===== config.mk =====
export PLATFORM = ihp-sg13g2
export DESIGN_NAME = spi_slave_rx_tx_flat
export DESIGN_NICKNAME = d
export VERILOG_FILES = /design/src/rtl/spi_slave_rx_tx_if.sv /design/src/rtl/spi_slave_rx_tx.sv /design/src/flat_wrapper.sv
export SDC_FILE = /design/constraint.sdc
export NUM_CORES = 1
export LEC_CHECK = 0
export ABC_AREA = 0
export BUFFER_PORTS_ARGS = -buffer_cell sg13g2_buf_2
export CAP_MARGIN = 25
export CORE_ASPECT_RATIO = 1.2
export CORE_UTILIZATION = 60
export DETAILED_ROUTE_END_ITERATION = 16
export GPL_TIMING_DRIVEN = 0
export PLACE_DENSITY = 0.94
export SYNTH_ARGS = -nofsm -noshare
export SYNTH_HDL_FRONTEND = slang
export SYNTH_SLANG_ARGS = --single-unit
export TNS_END_PERCENT = 5

===== constraint.sdc =====
create_clock -name sys_clk -period 1.7 [get_ports sys_clk]
set_input_delay 0.17 -clock sys_clk [delete_from_list [all_inputs] [get_ports sys_clk]]
set_output_delay 0.17 -clock sys_clk [all_outputs]
set_load 0.02 [all_outputs]

===== src/rtl/spi_slave_rx_tx_if.sv =====
// Pin and core-side bundle for the SPI slave front end.
// With SPI_ABORT_FLAG_EN defined the bundle also carries frame_abort and abort_cnt.
interface spi_slave_rx_tx_if;
  logic       sclk;
  logic       cs_n;
  logic       mosi;
  logic       miso;
  logic [7:0] rx_data;
  logic       rx_rdy;
  logic [7:0] tx_data;
  logic       tx_latch;
  logic       frame_active;
`ifdef SPI_ABORT_FLAG_EN
  logic       frame_abort;
  logic [7:0] abort_cnt;
`endif

  modport slave (
    input  sclk, cs_n, mosi, tx_data, tx_latch,
`ifdef SPI_ABORT_FLAG_EN
    output frame_abort, abort_cnt,
`endif
    output miso, rx_data, rx_rdy, frame_active
  );

  modport master (
    output sclk, cs_n, mosi, tx_data, tx_latch,
`ifdef SPI_ABORT_FLAG_EN
    input  frame_abort, abort_cnt,
`endif
    input  miso, rx_data, rx_rdy, frame_active
  );
endinterface


===== src/rtl/spi_slave_rx_tx.sv =====
// SPI mode 0 slave (MSB first), oversampled on sys_clk, feeding the core command FSM.
// Optional SPI_ABORT_FLAG_EN adds a partial-byte abort pulse and a saturating abort counter.
module spi_slave_rx_tx #(
  parameter int         SYNC_STAGES  = 2,
  parameter logic [7:0] TX_RESET_VAL = 8'h00
) (
  input logic             sys_clk,
  input logic             rst,
  spi_slave_rx_tx_if.slave bus
);

  typedef enum logic [1:0] {WAIT_IDLE, IDLE, SHIFT} state_t;

  state_t                 state_q, state_d;
  logic [SYNC_STAGES-1:0] sclkSync_q, csSync_q, mosiSync_q;
  logic                   sclkPrev_q;
  logic [6:0]             rxShift_q, rxShift_d;
  logic [7:0]             txShift_q, txShift_d;
  logic [7:0]             txBuf_q, txBuf_d;
  logic [7:0]             rxData_q, rxData_d;
  logic                   rxRdy_q, rxRdy_d;
  logic [2:0]             bitCnt_q, bitCnt_d;
  logic                   sclkS, csS, mosiS, sclkRise, sclkFall;
  logic [7:0]             reloadVal;
`ifdef SPI_ABORT_FLAG_EN
  logic                   abort_q, abort_d;
  logic [7:0]             abortCnt_q, abortCnt_d;
`endif

  // cs_n sync resets low so a frame already in progress at reset release
  // is not mistaken for an idle bus.
  always_ff @(posedge sys_clk or posedge rst) begin
    if (rst) begin
      sclkSync_q <= '0;
      csSync_q   <= '0;
      mosiSync_q <= '0;
      sclkPrev_q <= 1'b0;
    end else begin
      sclkSync_q <= {sclkSync_q[SYNC_STAGES-2:0], bus.sclk};
      csSync_q   <= {csSync_q[SYNC_STAGES-2:0], bus.cs_n};
      mosiSync_q <= {mosiSync_q[SYNC_STAGES-2:0], bus.mosi};
      sclkPrev_q <= sclkS;
    end
  end

  assign sclkS     = sclkSync_q[SYNC_STAGES-1];
  assign csS       = csSync_q[SYNC_STAGES-1];
  assign mosiS     = mosiSync_q[SYNC_STAGES-1];
  assign sclkRise  = sclkS & ~sclkPrev_q;
  assign sclkFall  = ~sclkS & sclkPrev_q;
  assign reloadVal = bus.tx_latch ? bus.tx_data : txBuf_q;

  always_ff @(posedge sys_clk or posedge rst) begin
    if (rst) begin
      state_q    <= WAIT_IDLE;
      rxShift_q  <= '0;
      txShift_q  <= '0;
      txBuf_q    <= TX_RESET_VAL;
      rxData_q   <= '0;
      rxRdy_q    <= 1'b0;
      bitCnt_q   <= '0;
`ifdef SPI_ABORT_FLAG_EN
      abort_q    <= 1'b0;
      abortCnt_q <= '0;
`endif
    end else begin
      state_q    <= state_d;
      rxShift_q  <= rxShift_d;
      txShift_q  <= txShift_d;
      txBuf_q    <= txBuf_d;
      rxData_q   <= rxData_d;
      rxRdy_q    <= rxRdy_d;
      bitCnt_q   <= bitCnt_d;
`ifdef SPI_ABORT_FLAG_EN
      abort_q    <= abort_d;
      abortCnt_q <= abortCnt_d;
`endif
    end
  end

  always_comb begin
    state_d   = state_q;
    rxShift_d = rxShift_q;
    txShift_d = txShift_q;
    txBuf_d   = reloadVal;
    rxData_d  = rxData_q;
    rxRdy_d   = 1'b0;
    bitCnt_d  = bitCnt_q;
`ifdef SPI_ABORT_FLAG_EN
    abort_d    = 1'b0;
    abortCnt_d = abortCnt_q;
`endif
    case (state_q)
      WAIT_IDLE: begin
        if (csS) state_d = IDLE;
      end
      IDLE: begin
        if (!csS) begin
          state_d   = SHIFT;
          txShift_d = reloadVal;
          bitCnt_d  = '0;
        end
      end
      SHIFT: begin
        // Deselect takes priority over any sclk edge seen in the same cycle.
        if (csS) begin
          state_d  = IDLE;
          bitCnt_d = '0;
`ifdef SPI_ABORT_FLAG_EN
          if (bitCnt_q != 3'd0) begin
            abort_d    = 1'b1;
            abortCnt_d = (abortCnt_q != 8'hFF) ? abortCnt_q + 8'd1 : abortCnt_q;
          end
`endif
        end else if (sclkRise) begin
          rxShift_d = {rxShift_q[5:0], mosiS};
          if (bitCnt_q == 3'd7) begin
            rxData_d  = {rxShift_q, mosiS};
            rxRdy_d   = 1'b1;
            bitCnt_d  = '0;
            txShift_d = reloadVal;
          end else begin
            bitCnt_d = bitCnt_q + 3'd1;
          end
        end else if (sclkFall && bitCnt_q != 3'd0) begin
          txShift_d = {txShift_q[6:0], 1'b0};
        end
      end
      default: state_d = WAIT_IDLE;
    endcase
  end

  assign bus.frame_active = (state_q == SHIFT);
  assign bus.miso         = bus.frame_active & txShift_q[7];
  assign bus.rx_data      = rxData_q;
  assign bus.rx_rdy       = rxRdy_q;
`ifdef SPI_ABORT_FLAG_EN
  assign bus.frame_abort  = abort_q;
  assign bus.abort_cnt    = abortCnt_q;
`endif

endmodule

===== src/flat_wrapper.sv =====
// flat-port wrapper written by rule: the top's interface ports become plain ports
module spi_slave_rx_tx_flat 
#(
  parameter int         SYNC_STAGES  = 2,
  parameter logic [7:0] TX_RESET_VAL = 8'h00
)
  (sys_clk, rst, bus_sclk, bus_cs_n, bus_mosi, bus_tx_data, bus_tx_latch, bus_miso, bus_rx_data, bus_rx_rdy, bus_frame_active);
  spi_slave_rx_tx_if bus_i ();
  input logic sys_clk;
  input logic rst;
  input wire logic [$bits(bus_i.sclk)-1:0] bus_sclk;
  input wire logic [$bits(bus_i.cs_n)-1:0] bus_cs_n;
  input wire logic [$bits(bus_i.mosi)-1:0] bus_mosi;
  input wire logic [$bits(bus_i.tx_data)-1:0] bus_tx_data;
  input wire logic [$bits(bus_i.tx_latch)-1:0] bus_tx_latch;
  output wire logic [$bits(bus_i.miso)-1:0] bus_miso;
  output wire logic [$bits(bus_i.rx_data)-1:0] bus_rx_data;
  output wire logic [$bits(bus_i.rx_rdy)-1:0] bus_rx_rdy;
  output wire logic [$bits(bus_i.frame_active)-1:0] bus_frame_active;
  assign bus_i.sclk = bus_sclk;
  assign bus_i.cs_n = bus_cs_n;
  assign bus_i.mosi = bus_mosi;
  assign bus_i.tx_data = bus_tx_data;
  assign bus_i.tx_latch = bus_tx_latch;
  assign bus_miso = bus_i.miso;
  assign bus_rx_data = bus_i.rx_data;
  assign bus_rx_rdy = bus_i.rx_rdy;
  assign bus_frame_active = bus_i.frame_active;
  spi_slave_rx_tx #(.SYNC_STAGES(SYNC_STAGES), .TX_RESET_VAL(TX_RESET_VAL)) u_core (.sys_clk(sys_clk), .rst(rst), .bus(bus_i));
endmodule

* Yosys cells after proc, flatten, opt, wreduce, memory -nomap -nowiden
Cells that the tools add are included.
Word-level totals: output and inout bits 11, register bits 44, bits of input ports 14
Operators by class: add/sub/neg operators 1, reduce and logical (&&, ||, !) cells 10, bitwise gates (word level) 6, equal/unequal tests 9, multiplexer cells 19
Operators by type and width (number):
- two-way mux 8 bit | 6
- case mux 8 bit (2 select lines) | 1
- two-way mux 3 bit | 4
- inequality test 3 bit (second input constant) | 3
- case mux 3 bit (2 select lines) | 1
- AND reduction 3 bit | 2
- AND reduction 5 bit | 1
- two-way mux 1 bit | 4
- two-way mux 2 bit | 2
- inequality test 2 bit (second input constant) | 2
- case mux 2 bit (2 select lines) | 1
- AND reduction 4 bit | 1
- adder 3 x 1 -> 3 bit (second input constant) | 1
- AND 1 bit | 3
- == test 3 bit (second input constant) | 1
- NOT 1 bit | 3
- nonzero test 3 bit | 1
- == test 2 x 1 -> 1 bit (second input constant) | 1
- == test 2 bit (second input constant) | 1
- zero test 2 bit | 1
- inequality test 2 x 1 -> 1 bit (second input constant) | 1
- AND reduction 2 bit | 1
- nonzero test 2 bit | 1
- OR reduction 2 bit | 1
- logical AND 1 bit | 1

* Logic depth before layout (Yosys ltp)
Gate-level depths: netlist (run 1).
depth after elaboration 7, gate-level depth with buffers 5

* Least setup slack after synthesis (run 1)
No wires, ideal clock.
kind register -> register, from reg u_core.state_q[1], to reg u_core.rxData_q[0], in the netlist u_core.bus.rx_data[0], arrival time 1.017 ns, cell stages (with the launch flop) 6, slack 0.564 ns, period minus slack after synthesis 1.136 ns, cell sequence dfrbpq_1 nand2b_2 nor3_2 nand4_1 buf_4 mux2_1
Between the ends: word-level cells in the longest chain between the ends 2
RTL lines:
- start: declaration | line spi_slave_rx_tx.sv:14 | state_t state_q, state_d;
- start signal: assignment | line spi_slave_rx_tx.sv:67 | state_q <= state_d;
- == test 2 bit | line spi_slave_rx_tx.sv:93 | case (state_q)
- AND reduction 4 bit (no line)
- end signal: assignment | line spi_slave_rx_tx.sv:71 | rxData_q <= rxData_d;
- end: declaration | line spi_slave_rx_tx.sv:20 | logic [7:0] rxData_q, rxData_d;
Every way passes these cells. A chain may end at the register's enable or synchronous reset.

* Worst setup path after layout (run 1)
from reg u_core.state_q[1], to reg u_core.rxData_q[4], in the netlist u_core.bus.rx_data[4]
Same word-level chain as after synthesis.

==> results.tsv, run 1 <==
metric	value	unit
Detail Route Metal3 WL	1959	um
Avg Cell Area, Syn	25.08	um2
hold depth	1	
Net Sw Frac	0.1529	
Syn Std Cell Area	3360	um2
total gr overflow	0	
Combinational Power Share	0.070	
CP Data Required Time	1.80	ns
DRC	0	
startpoint types	flip-flop	
All-Layer GR Usage	0.06401	
RSZ-0062 raised after global routing	false	
# diodes	0	
Sum Neg Setup Slack	0	ns
PortBufs	23	
CTS tree	done	
max-cap viol count	0	
FF-to-FF setup slack	0.13	ns
fillers	217	
CP endpoint kind	flip-flop	
WP data arrival	1.67	ns
TAP cells	0	
crit path time final	1.568	ns
postcts setup bufs	0	
worst reg2reg path endpoint	u_core.bus.rx_data[4]	
share of cells above drive strength 1	0.2500	
placed cell area	3642	um2
Routability Congestion	0.4703	
worst reg-to-reg path cell count	7	
vias in the first global route	1305	
Pre-antenna DRT Iters	4	
VDD IR-drop max	3225	uV
slew at the pin with the worst max-slew slack	0.2865	ns
Synth Net Count	148	
final WL	4999	um
Finished Layout Cells	180	
# nets final	192	
Yosys reg bits	44	
Post-synth top flop	dfrbpq_1	
Core Rows	21	
Setup Viol. Count Final	0	
power share of the clock group	0.202	
die height	117.0	um
post-DP HPWL	3780	um
switching power	0.0003235	W
hold_sp	bus_cs_n	
I/O pin cnt	25	
Seq/Total Area, Yosys	0.6415	
start of the worst register-to-register path	u_core.state_q[1]	
hold_ws	0.02696	ns
Root Driver	buf_4	
endpoints failing hold	0	
Post-CTS Hold Buffers	0	
first-pass GRT wire length	8409	um
largest net degree at the start of global routing	9	
Slew HR	0.8857	
CTS Buffer Depth	2	
fin. max-slew vios	0	
Via Count	1185	
Metal4 routed WL	206	um
HP Class	input port to flip-flop	
Detailed Route Iter0 Violations	73	
Mapped Cells	134	
initial core utilization	0.6255	
CTS resizes	0	
Core Area	5372	um2
Inst Count DP	167	
routed len/inst	27.77	um
Pwr Density	557.6	nW/um2
maximum fanout along the worst path	8	
clock sink total	44	
Netlist cell types	24	
Num CTS Buffers	9	
initial antenna violation count	0	
highest routed metal layer	Metal4	
Int Pwr	0.001792	W
Area growth, synth to finish	12.90	%
Reg clk slew, reported paths	0.05	ns
fin crit share	0.9225	
Metal2 WL	2834	um
Worst-Skew Late Latency	0.22	ns
die width	103.3	um
Worst Hold Path EP	u_core.csSync_q[0]	
Layout Skew	0.005017	ns
Yosys Warn Count	1	
Lkg Pwr	126.9	nW
outcome	finished clean	
sequential share of power	0.728	
Die ar.	12090	um2
via/cell ratio	6.583	
Setup Crit Path Kind	flip-flop to flip-flop	
antenna viol nets, final	0	
max-fanout violation count	0	
htree depth	3	
design area	3794	um2
fmax	0.6377	GHz
-- state kept, by name (all words and copies together), names as in the netlist --
signal,flops
u_core.bitCnt_q,3
u_core.bus.rx_data,8
u_core.bus.rx_rdy,1
u_core.csSync_q,2
u_core.mosiSync_q,2
u_core.rxShift_q,7
u_core.sclkPrev_q,1
u_core.sclkSync_q,2
u_core.state_q,2
u_core.txBuf_q,8
u_core.txShift_q,8
-- cells in the mapped netlist (2+ instances only) --
master / instances / area [um2]
nand2b_1: 2 / 18.14
nor3_1: 4 / 36.29
a21oi_1: 5 / 45.36
or2_1: 2 / 18.14
and2_1: 2 / 18.14
mux2_2: 8 / 159.7
nand3b_1: 2 / 25.40
nor2b_1: 3 / 27.22
o21ai_1: 2 / 18.14
mux2_1: 31 / 562.5
nand4_1: 3 / 32.66
dfrbpq_1: 44 / 2156
a221oi_1: 2 / 29.03
inv_1: 6 / 32.66
buf_1: 2 / 14.52
nand2b_2: 2 / 29.03
nor2_1: 3 / 21.77
a21o_1: 2 / 25.40
nand2_1: 4 / 29.03
-- placed cells by master (no fill, tap or decap) --
| cell type | count |
|---|---|
| or2_1 | 2 |
| nand2b_2 | 2 |
| and2_1 | 2 |
| mux2_2 | 8 |
| buf_4 | 10 |
| nand4_1 | 3 |
| nand2_1 | 4 |
| nand3b_1 | 2 |
| nor2_1 | 3 |
| nand3_1 | 1 |
| dfrbpq_1 | 44 |
| a21o_1 | 2 |
| a221oi_1 | 2 |
| nor3_2 | 1 |
| inv_1 | 10 |
| mux2_1 | 31 |
| buf_1 | 12 |
| nor3_1 | 4 |
| nor2b_1 | 3 |
| or3_1 | 1 |
| o21ai_1 | 2 |
| buf_2 | 24 |
| nand2b_1 | 2 |
| a21oi_1 | 5 |
-- layout make-up --
cell class | instances | area [um2] | share of cell area
plain buffers | 4 | 38.10 | 0.01004
inverters | 6 | 32.66 | 0.008608
clock buffers | 9 | 130.6 | 0.03443
clock inverters | 4 | 21.77 | 0.005739
flip-flops and latches | 44 | 2156 | 0.5682
repair buffers | 33 | 281.2 | 0.07413
multi-input cells | 80 | 1134 | 0.2989
-- cell families after synthesis --
group	share of synthesized area
and+or+nand+nor	0.08747
AOI/OAI and AO/OA	0.03510
muxes	0.2149
DFF	0.6415
buffers and inverters	0.02106
-- metal layers --
metal,GRT usage,vias to the layer above
Metal2,0.1792,552
Metal4,0.001202,0
Metal1,-,599
Metal5,0,-
Metal3,0.08778,34
-- worst max-delay path by stage --
| stage | from | to | slack [ns] | depth (start not counted) |
|---|---|---|---|---|
| after floorplan | rst | u_core.bitCnt_q[0] | 0.55 | 1 |
| after global placement | rst | u_core.state_q[1] | 0.28 | 2 |
| after detailed placement | u_core.state_q[1] | u_core.bus.rx_data[4] | 0.16 | 7 |
| after CTS | u_core.state_q[1] | u_core.bus.rx_data[4] | 0.13 | 7 |
| after global routing | u_core.state_q[1] | u_core.bus.rx_data[4] | 0.03 | 7 |
| final | u_core.state_q[1] | u_core.bus.rx_data[4] | 0.13 | 7 |
-- critical path: stages (launching register included) --
cell and delay (ns):
dfrbpq_1 0.27, nand2b_2 0.14, nor3_2 0.16, buf_1 0.24
nand4_1 0.17, buf_4 0.11, buf_1 0.18, mux2_1 0.18
-- stage by stage --
stage / worst slack [ns] / total power (W) / utilization
after floorplan: 0.5544 / 0.001656 / -
after global placement: 0.2764 / 0.001687 / 0.6643
after detailed placement: 0.1626 / 0.001703 / 0.6778
after CTS: 0.1297 / 0.002126 / 0.7062
after global routing: 0.02684 / 0.002185 / 0.7062
final: 0.1318 / 0.002115 / 0.7062
-- power groups by stage --
stage | logic (W) | clock network (W) | registers (W)
4_1_cts | 0.000149 | 0.000437 | 0.00154
3_3_place_gp | 0.000134 | 0 | 0.00155
3_5_place_dp | 0.000146 | 0 | 0.00156
6_report | 0.000148 | 0.000428 | 0.00154
2_1_floorplan | 0.000111 | 0 | 0.00154
5_1_grt | 0.000162 | 0.000477 | 0.00155
No activity file was read; power rests on OpenSTA's default activity.
==> run 2, diff against run 1 <==
- ABC_AREA: 0 -> 1
- CTS_CLUSTER_DIAMETER: not set -> 60
- PLACE_DENSITY: 0.94 -> 0.93
- clock period: 1.7 -> 1.82 ns (I/O delays scaled with it)
==> results.tsv, run 2 <==
metric	value	unit
outcome	finished clean	
share of cells above drive strength 1	0.1952	
DRC	0	
maximum fanout along the worst path	8	
largest net degree at the start of global routing	9	
Sum Neg Setup Slack	0	ns
Area contributors post-synth	dfrbpq_1 (63%), nand2_1 (14%), o21ai_1 (6.1%), inv_1 (3.5%), nand3_1 (2.9%)	
die height	117.7	um
Slew HR	0.9090	
Post-synth top flop	dfrbpq_1	
Die ar.	12220	um2
Core Rows	21	
clock sink total	44	
Avg Cell Area, Syn	17.00	um2
# diodes	0	
Area growth, synth to finish	13.60	%
Synth Net Count	215	
PortBufs	24	
Yosys Warn Count	1	
htree depth	3	
routed len/inst	20.92	um
Routability Congestion	0.4755	
commonest non-fill, non-tap cell in the layout	nand2_1	
Num CTS Buffers	9	
Pwr Density	535.0	nW/um2
startpoint types	flip-flop	
Worst-Skew Late Latency	0.22	ns
Metal2 WL	3011	um
Root Driver	buf_4	
fin crit share	0.7560	
CTS Buffer Depth	2	
Reg clk slew, reported paths	0.05	ns
Finished Layout Cells	251	
VDD IR-drop max	6312	uV
Layout Skew	0.007601	ns
Lkg Pwr	117.9	nW
endpoints failing hold	0	
Syn Std Cell Area	3417	um2
postcts setup bufs	0	
initial core utilization	0.6315	
post-route setup slack	0.4442	ns
Yosys reg bits	44	
die width	103.9	um
final WL	5251	um
Sequential Area	2156	um2
Yosys top cell area share	0.6309	
leading area contributor after synthesis	dfrbpq_1	
total chip power	0.002076	W
Post-CTS Hold Buffers	0	
FF-to-FF setup slack	0.44	ns
CTS tree	done	
max-cap viol count	0	
post-DP HPWL	3937	um
TAP cells	0	
via/cell ratio	5.602	
Pre-antenna DRT Iters	4	
Post-synth top cells	nand2_1 (67), dfrbpq_1 (44), o21ai_1 (23), inv_1 (22), nand3_1 (11)	
vias in the first global route	1390	
antenna viol nets, final	0	
Setup Viol. Count Final	0	
WP data arrival	1.47	ns
All-Layer GR Usage	0.06521	
most frequent cell after synthesis	nand2_1	
most frequent cells in the layout	nand2_1 (67), dfrbpq_1 (44), inv_1 (26)	
Metal4 routed WL	127	um
Core Area	5411	um2
Detailed Route Iter0 Violations	91	
first-pass GRT wire length	8647	um
fillers	249	
crit path time final	1.376	ns
# nets final	263	
fmax	0.7268	GHz
Setup Crit Path Kind	flip-flop to flip-flop	
I/O pin cnt	25	
max-fanout violation count	0	
Via Count	1406	
initial antenna violation count	0	
fin. max-slew vios	0	
total gr overflow	0	
Inst Count DP	238	
CTS resizes	0	
HP Class	input port to flip-flop	
Netlist cell types	22	
Mapped Cells	201	
RSZ-0062 raised after global routing	false	
Detail Route Metal3 WL	2113	um
slew at the pin with the worst max-slew slack	0.2281	ns
CP Data Required Time	1.92	ns
CP endpoint kind	flip-flop	
Place WS	0.5063	ns
hold_ws	0.04529	ns
Seq/Total Area, Yosys	0.6309	
multi-input logic area	1054	um2
## run 2: cell count changes in the layout (fill, tap and decap cells not counted), sizes merged, moves of 10 or more
cell	before	now
nand3	1	11
mux2	39	0
o21ai	2	23
inv	10	30
nand2	4	71
## run 2: logic make-up (layout without fill, tap and decap cells)
group           count (synthesis)  in the layout  synth area share
buf+inv                        30             80           0.06054
flops                          44             44            0.6309
compound gates                 28             28           0.07594
xor+xnor                        1              1          0.004249
simple gates                   98             98            0.2284
## run 2: per-stage QoR
step                        util  cell area [um2]
after global placement    0.6717             3634
after detailed placement  0.6891             3729
final                     0.7173             3881
after global routing      0.7173             3881
after floorplan                -             3417
after CTS                 0.7173             3881
## run 2: worst max-delay path, stage by stage, from the launching register on
cell and delay, ns:
dfrbpq_1 0.23, inv_2 0.05, nor2_2 0.09, nand2_2 0.16
inv_4 0.05, buf_1 0.17, a21oi_2 0.10, buf_1 0.15
nand2_2 0.12, nand2_1 0.08, nand2_1 0.05
## run 2: final cells by class
| class | instances | area share |
|---|---|---|
| buffer | 4 | 0.01403 |
| clock buffer | 9 | 0.03366 |
| clock inverter | 4 | 0.005610 |
| inverter | 26 | 0.03927 |
| multi-input combinational | 127 | 0.2716 |
| sequential | 44 | 0.5554 |
| timing repair buffer | 37 | 0.08041 |
## run 2: final timing paths
kind,startpoint,endpoint,cells after the start
max reg2reg,u_core.state_q[1],u_core.txShift_q[0],10
max,u_core.state_q[1],u_core.txShift_q[0],10
min in group asynchronous,rst,u_core.rxShift_q[6],3
min reg2reg,u_core.sclkSync_q[0],u_core.sclkSync_q[1],0
max in group asynchronous,rst,u_core.txBuf_q[4],4
min,bus_sclk,u_core.sclkSync_q[0],1
## run 2: power breakdown
group          total (W)  switching (W)  internal [W]
logic           0.000189       0.000116     0.0000729
registers        0.00149      0.0000380       0.00145
clock network   0.000400       0.000212      0.000188
total            0.00208       0.000365       0.00171
## run 2: per-layer routing
metal,global-route usage,up-vias,part of all wire
Metal2,0.1793,617,0.57
Metal1,-,759,-
Metal4,0.002777,0,0.024
Metal3,0.09042,30,0.40
Metal5,0,-,0
